==> src/rtl/merge16_scheduler.sv <==
// merge16_scheduler
//   Reduces four priority-sorted groups of 8 clusters (A..D) to one group of
//   8 by time-multiplexing a single external merge16_light on clock4x:
//   A+B, then C+D, then AB+CD. The merger returns no valid flags, so counts
//   are tracked here and unused result slots are zero-filled.
// Ports
//   clock4x, reset_n          : clock (rising edge), async active-low reset
//   in_valid/in_ready         : frame handshake; in_adr/in_cnt/in_vpf carry
//                               group g slot s at index g*8+s
//   m_adr/cnt/vpf_lo/hi,
//   m_mux_pulse               : issue side of the shared merger
//   m_adr_o, m_cnt_o,
//   m_mux_pulse_o             : merger results and return strobe
//   out_valid, out_adr,
//   out_cnt, out_vpf,
//   out_ncl, out_trunc        : merged result (held between frames)
//   drop_cnt                  : saturating count of frames offered while busy
//   err_vpf, err_sync         : sticky non-thermometer vpf / missing return pulse
module merge16_scheduler #(
  parameter int MXADRBITS = 11,
  parameter int MXCNTBITS = 3
) (
  input  logic                      clock4x,
  input  logic                      reset_n,
  input  logic                      in_valid,
  output logic                      in_ready,
  input  logic [32*MXADRBITS-1:0]   in_adr,
  input  logic [32*MXCNTBITS-1:0]   in_cnt,
  input  logic [31:0]               in_vpf,
  output logic [8*MXADRBITS-1:0]    m_adr_lo,
  output logic [8*MXADRBITS-1:0]    m_adr_hi,
  output logic [8*MXCNTBITS-1:0]    m_cnt_lo,
  output logic [8*MXCNTBITS-1:0]    m_cnt_hi,
  output logic [7:0]                m_vpf_lo,
  output logic [7:0]                m_vpf_hi,
  output logic                      m_mux_pulse,
  input  logic [8*MXADRBITS-1:0]    m_adr_o,
  input  logic [8*MXCNTBITS-1:0]    m_cnt_o,
  input  logic                      m_mux_pulse_o,
  output logic                      out_valid,
  output logic [8*MXADRBITS-1:0]    out_adr,
  output logic [8*MXCNTBITS-1:0]    out_cnt,
  output logic [7:0]                out_vpf,
  output logic [3:0]                out_ncl,
  output logic                      out_trunc,
  output logic [7:0]                drop_cnt,
  output logic                      err_vpf,
  output logic                      err_sync
);

  localparam int AW = 8*MXADRBITS;
  localparam int CW = 8*MXCNTBITS;

  typedef enum logic [3:0] {
    S_IDLE, S_ISS_AB, S_ISS_CD, S_WAIT, S_CAP_AB, S_CAP_CD, S_W1, S_W2, S_CAP_F
  } state_t;

  function automatic logic [3:0] lead_ones(input logic [7:0] v);
    logic [3:0] n;
    logic       run;
    n   = '0;
    run = 1'b1;
    for (int unsigned i = 0; i < 8; i++) begin
      if (run && v[i]) n = n + 4'd1;
      else             run = 1'b0;
    end
    return n;
  endfunction

  function automatic logic [7:0] therm(input logic [3:0] n);
    logic [7:0] t;
    t = '0;
    for (int unsigned i = 0; i < 8; i++) t[i] = (i < 32'(n));
    return t;
  endfunction

  function automatic logic [3:0] min8(input logic [5:0] s);
    return (s > 6'd8) ? 4'd8 : s[3:0];
  endfunction

  function automatic logic [AW-1:0] mask_adr(input logic [AW-1:0] a, input logic [3:0] n);
    logic [AW-1:0] r;
    r = '0;
    for (int unsigned s = 0; s < 8; s++)
      if (s < 32'(n)) r[s*MXADRBITS +: MXADRBITS] = a[s*MXADRBITS +: MXADRBITS];
    return r;
  endfunction

  function automatic logic [CW-1:0] mask_cnt(input logic [CW-1:0] c, input logic [3:0] n);
    logic [CW-1:0] r;
    r = '0;
    for (int unsigned s = 0; s < 8; s++)
      if (s < 32'(n)) r[s*MXCNTBITS +: MXCNTBITS] = c[s*MXCNTBITS +: MXCNTBITS];
    return r;
  endfunction

  state_t                  state_q, state_d;
  logic                    in_ready_q, in_ready_d;
  logic [32*MXADRBITS-1:0] grp_adr_q, grp_adr_d;
  logic [32*MXCNTBITS-1:0] grp_cnt_q, grp_cnt_d;
  logic [3:0][3:0]         n_q, n_d;
  logic [AW-1:0]           ab_adr_q, ab_adr_d;
  logic [CW-1:0]           ab_cnt_q, ab_cnt_d;
  logic [AW-1:0]           m_adr_lo_q, m_adr_lo_d, m_adr_hi_q, m_adr_hi_d;
  logic [CW-1:0]           m_cnt_lo_q, m_cnt_lo_d, m_cnt_hi_q, m_cnt_hi_d;
  logic [7:0]              m_vpf_lo_q, m_vpf_lo_d, m_vpf_hi_q, m_vpf_hi_d;
  logic                    m_mux_pulse_q, m_mux_pulse_d;
  logic                    out_valid_q, out_valid_d;
  logic [AW-1:0]           out_adr_q, out_adr_d;
  logic [CW-1:0]           out_cnt_q, out_cnt_d;
  logic [7:0]              out_vpf_q, out_vpf_d;
  logic [3:0]              out_ncl_q, out_ncl_d;
  logic                    out_trunc_q, out_trunc_d;
  logic [7:0]              drop_q, drop_d;
  logic                    err_vpf_q, err_vpf_d;
  logic                    err_sync_q, err_sync_d;

  logic                    accept;
  logic [3:0]              n_ab, n_cd, n_f;
  logic [5:0]              n_tot;
  logic                    issue, swap;
  logic [AW-1:0]           op_l_adr, op_h_adr;
  logic [CW-1:0]           op_l_cnt, op_h_cnt;
  logic [3:0]              op_l_n, op_h_n;

  assign accept = in_valid & in_ready_q;
  assign n_ab   = min8(6'(n_q[0]) + 6'(n_q[1]));
  assign n_cd   = min8(6'(n_q[2]) + 6'(n_q[3]));
  assign n_f    = min8(6'(n_ab) + 6'(n_cd));
  assign n_tot  = 6'(n_q[0]) + 6'(n_q[1]) + 6'(n_q[2]) + 6'(n_q[3]);

  always_ff @(posedge clock4x or negedge reset_n) begin
    if (!reset_n) begin
      state_q       <= S_IDLE;
      in_ready_q    <= 1'b0;
      grp_adr_q     <= '0;
      grp_cnt_q     <= '0;
      n_q           <= '0;
      ab_adr_q      <= '0;
      ab_cnt_q      <= '0;
      m_adr_lo_q    <= '0;
      m_adr_hi_q    <= '0;
      m_cnt_lo_q    <= '0;
      m_cnt_hi_q    <= '0;
      m_vpf_lo_q    <= '0;
      m_vpf_hi_q    <= '0;
      m_mux_pulse_q <= 1'b0;
      out_valid_q   <= 1'b0;
      out_adr_q     <= '0;
      out_cnt_q     <= '0;
      out_vpf_q     <= '0;
      out_ncl_q     <= '0;
      out_trunc_q   <= 1'b0;
      drop_q        <= '0;
      err_vpf_q     <= 1'b0;
      err_sync_q    <= 1'b0;
    end else begin
      state_q       <= state_d;
      in_ready_q    <= in_ready_d;
      grp_adr_q     <= grp_adr_d;
      grp_cnt_q     <= grp_cnt_d;
      n_q           <= n_d;
      ab_adr_q      <= ab_adr_d;
      ab_cnt_q      <= ab_cnt_d;
      m_adr_lo_q    <= m_adr_lo_d;
      m_adr_hi_q    <= m_adr_hi_d;
      m_cnt_lo_q    <= m_cnt_lo_d;
      m_cnt_hi_q    <= m_cnt_hi_d;
      m_vpf_lo_q    <= m_vpf_lo_d;
      m_vpf_hi_q    <= m_vpf_hi_d;
      m_mux_pulse_q <= m_mux_pulse_d;
      out_valid_q   <= out_valid_d;
      out_adr_q     <= out_adr_d;
      out_cnt_q     <= out_cnt_d;
      out_vpf_q     <= out_vpf_d;
      out_ncl_q     <= out_ncl_d;
      out_trunc_q   <= out_trunc_d;
      drop_q        <= drop_d;
      err_vpf_q     <= err_vpf_d;
      err_sync_q    <= err_sync_d;
    end
  end

  always_comb begin
    state_d = state_q;
    case (state_q)
      S_IDLE:   if (accept) state_d = S_ISS_AB;
      S_ISS_AB: state_d = S_ISS_CD;
      S_ISS_CD: state_d = S_WAIT;
      S_WAIT:   state_d = S_CAP_AB;
      S_CAP_AB: state_d = S_CAP_CD;
      S_CAP_CD: state_d = S_W1;
      S_W1:     state_d = S_W2;
      S_W2:     state_d = S_CAP_F;
      S_CAP_F:  state_d = S_IDLE;
      default:  state_d = S_IDLE;
    endcase
  end

  // Operand selection for the three merges. In CAP_CD the CD result is
  // taken straight off the merger, masked to its count, and reissued.
  always_comb begin
    issue    = 1'b0;
    op_l_adr = '0;
    op_l_cnt = '0;
    op_l_n   = '0;
    op_h_adr = '0;
    op_h_cnt = '0;
    op_h_n   = '0;
    case (state_q)
      S_ISS_AB: begin
        issue    = 1'b1;
        op_l_adr = grp_adr_q[0*AW +: AW];
        op_l_cnt = grp_cnt_q[0*CW +: CW];
        op_l_n   = n_q[0];
        op_h_adr = grp_adr_q[1*AW +: AW];
        op_h_cnt = grp_cnt_q[1*CW +: CW];
        op_h_n   = n_q[1];
      end
      S_ISS_CD: begin
        issue    = 1'b1;
        op_l_adr = grp_adr_q[2*AW +: AW];
        op_l_cnt = grp_cnt_q[2*CW +: CW];
        op_l_n   = n_q[2];
        op_h_adr = grp_adr_q[3*AW +: AW];
        op_h_cnt = grp_cnt_q[3*CW +: CW];
        op_h_n   = n_q[3];
      end
      S_CAP_CD: begin
        issue    = 1'b1;
        op_l_adr = ab_adr_q;
        op_l_cnt = ab_cnt_q;
        op_l_n   = n_ab;
        op_h_adr = mask_adr(m_adr_o, n_cd);
        op_h_cnt = mask_cnt(m_cnt_o, n_cd);
        op_h_n   = n_cd;
      end
      default: ;
    endcase
    // Fuller operand goes to the lo port so an empty lo half never stalls
    // the merger; ties keep L on lo to preserve group priority.
    swap = (op_h_n > op_l_n);
  end

  always_comb begin
    grp_adr_d     = grp_adr_q;
    grp_cnt_d     = grp_cnt_q;
    n_d           = n_q;
    ab_adr_d      = ab_adr_q;
    ab_cnt_d      = ab_cnt_q;
    m_adr_lo_d    = m_adr_lo_q;
    m_adr_hi_d    = m_adr_hi_q;
    m_cnt_lo_d    = m_cnt_lo_q;
    m_cnt_hi_d    = m_cnt_hi_q;
    m_vpf_lo_d    = m_vpf_lo_q;
    m_vpf_hi_d    = m_vpf_hi_q;
    m_mux_pulse_d = 1'b0;
    out_valid_d   = 1'b0;
    out_adr_d     = out_adr_q;
    out_cnt_d     = out_cnt_q;
    out_vpf_d     = out_vpf_q;
    out_ncl_d     = out_ncl_q;
    out_trunc_d   = out_trunc_q;
    err_vpf_d     = err_vpf_q;
    err_sync_d    = err_sync_q;
    drop_d        = drop_q;
    in_ready_d    = (state_d == S_IDLE);

    if (in_valid && !in_ready_q && (drop_q != 8'hFF)) drop_d = drop_q + 8'd1;

    case (state_q)
      S_IDLE: begin
        if (accept) begin
          grp_adr_d = in_adr;
          grp_cnt_d = in_cnt;
          for (int unsigned g = 0; g < 4; g++) begin
            n_d[g] = lead_ones(in_vpf[g*8 +: 8]);
            if (in_vpf[g*8 +: 8] != therm(lead_ones(in_vpf[g*8 +: 8]))) err_vpf_d = 1'b1;
          end
        end
      end
      S_CAP_AB: begin
        ab_adr_d = mask_adr(m_adr_o, n_ab);
        ab_cnt_d = mask_cnt(m_cnt_o, n_ab);
        if (!m_mux_pulse_o) err_sync_d = 1'b1;
      end
      S_CAP_CD: begin
        if (!m_mux_pulse_o) err_sync_d = 1'b1;
      end
      S_CAP_F: begin
        out_adr_d   = mask_adr(m_adr_o, n_f);
        out_cnt_d   = mask_cnt(m_cnt_o, n_f);
        out_vpf_d   = therm(n_f);
        out_ncl_d   = n_f;
        out_trunc_d = (n_tot > 6'd8);
        out_valid_d = 1'b1;
        if (!m_mux_pulse_o) err_sync_d = 1'b1;
      end
      default: ;
    endcase

    if (issue) begin
      m_mux_pulse_d = 1'b1;
      if (swap) begin
        m_adr_lo_d = op_h_adr;
        m_cnt_lo_d = op_h_cnt;
        m_vpf_lo_d = therm(op_h_n);
        m_adr_hi_d = op_l_adr;
        m_cnt_hi_d = op_l_cnt;
        m_vpf_hi_d = therm(op_l_n);
      end else begin
        m_adr_lo_d = op_l_adr;
        m_cnt_lo_d = op_l_cnt;
        m_vpf_lo_d = therm(op_l_n);
        m_adr_hi_d = op_h_adr;
        m_cnt_hi_d = op_h_cnt;
        m_vpf_hi_d = therm(op_h_n);
      end
    end
  end

  assign in_ready    = in_ready_q;
  assign m_adr_lo    = m_adr_lo_q;
  assign m_adr_hi    = m_adr_hi_q;
  assign m_cnt_lo    = m_cnt_lo_q;
  assign m_cnt_hi    = m_cnt_hi_q;
  assign m_vpf_lo    = m_vpf_lo_q;
  assign m_vpf_hi    = m_vpf_hi_q;
  assign m_mux_pulse = m_mux_pulse_q;
  assign out_valid   = out_valid_q;
  assign out_adr     = out_adr_q;
  assign out_cnt     = out_cnt_q;
  assign out_vpf     = out_vpf_q;
  assign out_ncl     = out_ncl_q;
  assign out_trunc   = out_trunc_q;
  assign drop_cnt    = drop_q;
  assign err_vpf     = err_vpf_q;
  assign err_sync    = err_sync_q;

endmodule

==> config.mk <==
export PLATFORM = asap7
export DESIGN_NAME = merge16_scheduler
export DESIGN_NICKNAME = d
export VERILOG_FILES = /design/src/rtl/merge16_scheduler.sv
export SDC_FILE = /design/constraint.sdc
export NUM_CORES = 2
export LEC_CHECK = 0
export BUFFER_PORTS_ARGS = -buffer_cell BUFx4_ASAP7_75t_R
export CORE_ASPECT_RATIO = 0.8
export CORE_MARGIN = 1.5
export CORE_UTILIZATION = 33
export CORNER = BC
export DETAILED_ROUTE_END_ITERATION = 8
export PLACE_DENSITY = 0.61
export SYNTH_ARGS = -nofsm -noshare
export SYNTH_HDL_FRONTEND = slang
export SYNTH_SLANG_ARGS = --single-unit
==> constraint.sdc <==
# times in ps, capacitances in fF
create_clock -name clock4x -period 475 [get_ports clock4x]
set_input_delay 23.75 -clock clock4x [delete_from_list [all_inputs] [get_ports clock4x]]
set_output_delay 23.75 -clock clock4x [all_outputs]
set_load 2 [all_outputs]
# Word-level counts from Yosys, hierarchy flattened
# Index checks and enable logic that the tools add are counted.
[classes] addsub=34 n_lt_le_gt_ge=77 n_reduce_logical=39 bitwise_logic=2 n_eq_ne=13 muxes=252
[ops] op="88-bit case mux with 3 select lines" count=2
[ops] op="4-bit two-way mux" count=96
[ops] op="11-bit two-way mux" count=24
[ops] op="88-bit two-way mux" count=2
[ops] op="3-bit by 4-bit less-than comparator with 1-bit output (first input constant)" count=36
[ops] op="24-bit case mux with 3 select lines" count=2
[ops] op="4-bit by 1-bit adder with 4-bit output (second input constant)" count=28
[ops] op="1-bit two-way mux" count=95
[ops] op="1-bit by 4-bit less-than comparator with 1-bit output (first input constant)" count=18
[ops] op="2-bit by 4-bit less-than comparator with 1-bit output (first input constant)" count=18
[ops] op="3-bit two-way mux" count=24
[ops] op="24-bit two-way mux" count=2
[ops] op="8-bit != test" count=4
[ops] op="4-bit case mux with 8 select lines" count=1
[ops] op="1-bit logical AND" count=30
[ops] op="4-bit case mux with 3 select lines" count=2
[ops] op="4-bit by 3-bit == test with 1-bit output (second input constant)" count=4
[ops] op="8-bit two-way mux" count=2
[ops] op="4-bit by 4-bit adder with 5-bit output" count=3
[ops] op="6-bit by 4-bit > comparator with 1-bit output (second input constant)" count=2
[ops] op="5-bit by 4-bit > comparator with 1-bit output (second input constant)" count=2
[ops] op="8-bit by 1-bit adder with 8-bit output (second input constant)" count=1
[ops] op="4-bit by 2-bit == test with 1-bit output (second input constant)" count=2
[ops] op="4-bit zero test" count=2
[ops] op="13 further kinds" count=15
[word_totals] ff_bits=958 out_inout_bits=378 wordCells=443 inputBits=596

# Longest topological paths before layout
[logic_depth] ltp_word=37 depth_mapped=15 mapped_depth_nobuf=12

# Least setup slack after synthesis
# No wires, ideal clock.
[synth_timing] path_kind="register to register" start="reg n_q[4] in the netlist's numbering" end="reg out_adr_q[10], in the netlist out_adr[10]" n_path_buf=2 setup_ps=14.8 synth_period_minus_slack_ps=342.0 arrival_time_ps=327.1 setup_slack_ps=133.0 path_stages_with_launch=14 required_ps=460.2 cell_sequence="DFFASRHQNx1 > OR2x2 > FAx1 > BUFx2 > NAND2x1 > INVx1 > FAx1 > XOR2x2 > XNOR2x2 > NAND2x1 > OA21x2 > OR2x2 > BUFx2 > AO22x1"
[synth_via] elab_chain_cells=8
[synth_lines] item="start, declared" line_no="101" rtl="logic [3:0][3:0] n_q, n_d;"
[synth_lines] item="start signal, assigned" line_no="162" rtl="n_q <= n_d;"
[synth_lines] item="4-bit by 4-bit adder with 5-bit output *" line_no="127" rtl="assign n_ab = min8(6'(n_q[0]) + 6'(n_q[1]));"
[synth_lines] item="6-bit by 4-bit > comparator with 1-bit output" line_no="78" rtl="return (s > 6'd8) ? 4'd8 : s[3:0];"
[synth_lines] item="4-bit two-way mux *" line_no="78"
[synth_lines] item="4-bit by 4-bit adder with 5-bit output *" line_no="129" rtl="assign n_f = min8(6'(n_ab) + 6'(n_cd));"
[synth_lines] item="5-bit by 4-bit > comparator with 1-bit output" line_no="78"
[synth_lines] item="4-bit two-way mux *" line_no="78"
[synth_lines] item="1-bit by 4-bit less-than comparator with 1-bit output *" line_no="85" rtl="if (s < 32'(n)) r[s*MXADRBITS +: MXADRBITS] = a[s*MXADRBITS +: MXADRBITS];"
[synth_lines] item="11-bit two-way mux *" line_no="85"
[synth_lines] item="end signal, assigned" line_no="173" rtl="out_adr_q <= out_adr_d;"
[synth_lines] item="end, declared" line_no="109" rtl="logic [AW-1:0] out_adr_q, out_adr_d;"
# Every way passes the cells marked *; elsewhere a longest branch is shown, timed or not.
# A chain may end at the register's enable or synchronous reset.

# Worst setup path in the final report
[layout_timing] start="reg state_q[2]" end="reg m_vpf_hi_q[0], in the netlist m_vpf_hi[0]"
[layout_via] elab_chain_cells=4
[layout_lines] item="start, declared" line_no="97" rtl="state_t state_q, state_d;"
[layout_lines] item="start signal, assigned" line_no="158" rtl="state_q <= state_d;"
[layout_lines] item="4-bit by 3-bit == test with 1-bit output (tied with other cells)" line_no="210" rtl="case (state_q)"
[layout_lines] item="4-bit case mux with 3 select lines" line_no="210"
[layout_lines] item="1-bit by 4-bit less-than comparator with 1-bit output / 4-bit > comparator (equally long branches)" line_no="73, 242"
[layout_lines] item="8-bit two-way mux" line_no="304" rtl="if (swap) begin"
[layout_lines] item="end signal, assigned" line_no="170" rtl="m_vpf_hi_q <= m_vpf_hi_d;"
[layout_lines] item="end, declared" line_no="106" rtl="logic [7:0] m_vpf_lo_q, m_vpf_lo_d, m_vpf_hi_q, m_vpf_hi_d;"
# Several ways; a longest one is shown, not always the timed one.

==> run summary <==
Max stage delay on crit path - 68 ps
WP data arrival - 525 ps
worst reg2reg path depth - 8
Max Cap Viol - 0
area grow syn2layout - 50.2%
Final nets - 9056
pwr/cell area - 20300 nW/um^2
Worst Tran Pin Value - 275 ps
latest clock arrival within the worst-skew pair - 83 ps
Reg2Reg Setup Slack - 16 ps
maximum clock insertion buffer count - 3
GR peak layer - M2
Min-Delay Endpoint - n_q[11]
M4 Usage GRT - 6.12%
Reg-to-Reg End - m_vpf_hi[0]
post-detailed-route count of antenna-violating nets - 0
Worst-path clk slew - 15 ps
Core ar. - 2060 sq um
synthesized flop and latch total - 957
share of cells above drive strength 1 - 50.9%
Worst Skew - 16.2 ps
worst vdd ir - 7.04 mV
drt wl/cell - 2.92 um
Slowest cell on crit path - DFFASRHQNx1
M2 usage - 28.0%
vias in the first global route - 52000
hold crit path type - input port to flop
GRT overflow - 0
pin count of the biggest net entering global routing - 117
Syn Inst Count - 4312
area of the mapped netlist - 685 sq um
peak fanout along the critical path - 74
YS warnings - 1
Pint - 13.0 mW
DRC Markers - 0
CTS tree - done
PortBufs - 973
synthesized area per cell - 0.159 sq um
Slew headroom - 14.0%
Final period util - 96.7%
R2R Path Start - state_q[2]
HP Start - in_vpf[22]
number of DRC markers in iteration 0 - 1584
Clock Root Buffer - BUFx16f
Compound-Gate Fraction of Synth Area - 25.5%
Gate power share - 55.9%
Reg power frac - 30.9%
# diodes - 0
Ports - 974
Sink Count - 957
RSZ-0062 raised after global routing - false
fin cells - 8944
Fmax - 2.18 GHz
adder-cell share of the synthesized area - 0.255%
Die Y - 43.8 um
total CTS buffers - 50
num rows - 150
final worst path period need - 459 ps
main combinational cell family by area after synthesis - compound AO/OA/AOI/OAI gates
Final Hold Fails - 0
Die Span X - 53.9 um
most numerous cell on the critical path - BUFx6f
clock power share - 13.1%
outcome - finished clean
# fillers - 9309
Final GP Congestion - 0.589
Initial Util - 33.2%
first-pass GRT wire length - 34500 um
Setup-failing EPs final - 0
M3 Use GR - 22.5%
H-tree Lvls - 2
Worst Setup Path Type - flop to flop
DR vias - 64700
register area share after synthesis - 53.0%
via/cell ratio - 7.23
setup total negative slack - 0 ps
die area - 2360 sq um
crit-path cells - INVx3 > OR3x4 > BUFx6f > BUFx6f > OA222x2 > AND3x1 > AO32x1 > OAI21x1
placed insts - 6482
Switch Pwr - 7.91 mW
HPWL after DPL - 17500 um
LEAKAGE - 499 nW
WHS Path Cells - 6
CP startpoint kind - flop
xor/xnor share of the synthesized area - 0.328%
most used flip-flop cell after synthesis - DFFASRHQNx1
Final Max Tran Viols - 0
CP required - 541 ps
Post-Route WL - 26100 um
overall routing resource usage - 12.0%
router iterations before antenna repair - 5
simple-gate share of the synthesized area - 13.6%
asr flop ratio synth - 100%
Net Sw Frac - 37.9%
Netlist cell types - 41
crit end category - flop
==> synthesized netlist by cell type, types with 2 or more instances <==
| cell | number | area share [%] |
|---|---|---|
| DFFASRHQNx1 | 957 | 53 |
| INVx1 | 558 | 3.6 |
| AO21x1 | 506 | 6.5 |
| NOR2x1 | 474 | 6.1 |
| AND2x2 | 353 | 4.5 |
| BUFx2 | 294 | 3.1 |
| AOI221x1 | 230 | 6.9 |
| AO22x1 | 203 | 3.9 |
| OA21x2 | 132 | 2.0 |
| NAND2x1 | 128 | 1.6 |
| OA222x2 | 114 | 2.9 |
| OA211x2 | 111 | 1.9 |
| AND3x1 | 48 | 0.61 |
| OAI21x1 | 26 | 0.44 |
| BUFx3 | 25 | 0.32 |
| OR3x1 | 20 | 0.26 |
| AO221x1 | 19 | 0.40 |
| AOI21x1 | 14 | 0.24 |
| OR2x2 | 12 | 0.15 |
| XNOR2x2 | 11 | 0.26 |
| AND4x1 | 9 | 0.13 |
| BUFx4f | 9 | 0.15 |
| OA22x2 | 7 | 0.15 |
| OR4x1 | 7 | 0.10 |
| FAx1 | 6 | 0.18 |
| BUFx6f | 5 | 0.11 |
| OAI22x1 | 5 | 0.11 |
| AO32x1 | 4 | 0.068 |
| MAJx2 | 4 | 0.077 |
| NAND3x1 | 3 | 0.070 |
| OR5x1 | 3 | 0.051 |
| XOR2x2 | 3 | 0.070 |
| AND5x1 | 2 | 0.034 |
| AO222x2 | 2 | 0.051 |
| OA33x2 | 2 | 0.043 |
==> layout make-up <==
class	instances	area [sq um]	area share, %
Clock buffer	72	25.1	2.44
Clock inverter	18	2.29	0.223
Inverter	559	24.5	2.38
Multi-Input combinational cell	2462	273	26.5
Sequential cell	957	363	35.3
Tap cell	452	13.2	1.28
Tie cell	957	41.9	4.07
Timing Repair Buffer	3467	286	27.8
==> routing by layer <==
layer | part of all wire [%] | routed length, um
M5 | 3.6 | 945
M6 | 0.031 | 8
M7 | 0 | 0
M3 | 46 | 12000
M2 | 33 | 8730
M4 | 17 | 4390
==> how the worst max path moves through the flow <==
stage | from | slack [ps] | depth (start not counted) | endpoint
final | state_q[2] | 16 | 8 | m_vpf_hi[0]
after global routing | state_q[2] | 5 | 8 | m_vpf_hi[0]
after CTS | state_q[3] | 38 | 8 | m_vpf_hi[0]
after detailed placement | state_q[3] | 47 | 8 | m_vpf_hi[0]
after global placement | state_q[3] | 42 | 8 | m_vpf_hi[0]
after floorplan | n_q[4] | 133 | 13 | out_adr[10]
==> logic make-up (layout without fill, tap and decap cells) <==
| kind of cell | count (synthesis) | count (layout) |
|---|---|---|
| simple gates | 1060 | 1060 |
| xor+xnor | 14 | 14 |
| fa+ha+maj | 10 | 10 |
| compound gates | 1378 | 1378 |
| other cells | 1 | 957 |
| buf+inv | 892 | 4116 |
| flops | 957 | 957 |
==> worst max-delay path, delay by kind of cell (launching register included) <==
kind / cells / cell delay (ps)
AO/OA/AOI/OAI: 3 / 87
flip-flops: 1 / 68
buffers and inverters: 3 / 95
AND/OR/NAND/NOR: 2 / 69
==> placed cells by master, fill, tap and decap left out, types with 132 or more instances in the layout <==
cell	instances
OA21x2	132
TIEHIx1	957
NOR2x1	474
BUFx4	972
AO21x1	506
DFFASRHQNx1	957
AND2x2	353
AOI221x1	230
AO22x1	203
INVx1	557
BUFx2	2367
==> power groups by stage <==
stage | sequential (mW) | clock (mW) | combinational, mW
finish | 6.46 | 2.75 | 11.7
global route | 6.52 | 2.84 | 12.1
floorplan | 6.29 | 0 | 7.85
global placement | 6.50 | 0 | 10.0
detailed placement | 6.49 | 0 | 10.1
CTS | 6.44 | 2.76 | 11.1
==> what timing repair did <==
action | in CTS | in global routing
setup endpoints to repair | 0 | 21
endpoints found under the hold margin | 1066 | 651
hold buffers | 1315 | 1047
setup buffers | 0 | 7
==> per-stage QoR <==
stage	setup slack, ps	power, mW	hold slack (ps)	util (%)	instance area (sq um)
floorplan	133	14.1	6.85	-	727
global placement	42.1	16.5	32.2	40.1	827
detailed placement	47.4	16.6	27.6	40.1	827
CTS	38.3	20.3	-46.1	46.1	951
global route	5.37	21.5	-0.563	49.9	1030
finish	15.8	20.9	1.14	49.9	1030
==> registers in the layout, summed over array words and instances, names as in the netlist, 88 cells and up <==
register / flops
ab_adr_q: 88
grp_cnt_q: 96
out_adr: 88
m_adr_hi: 88
m_adr_lo: 88
grp_adr_q: 352
No activity file was read; power rests on OpenSTA's default activity.
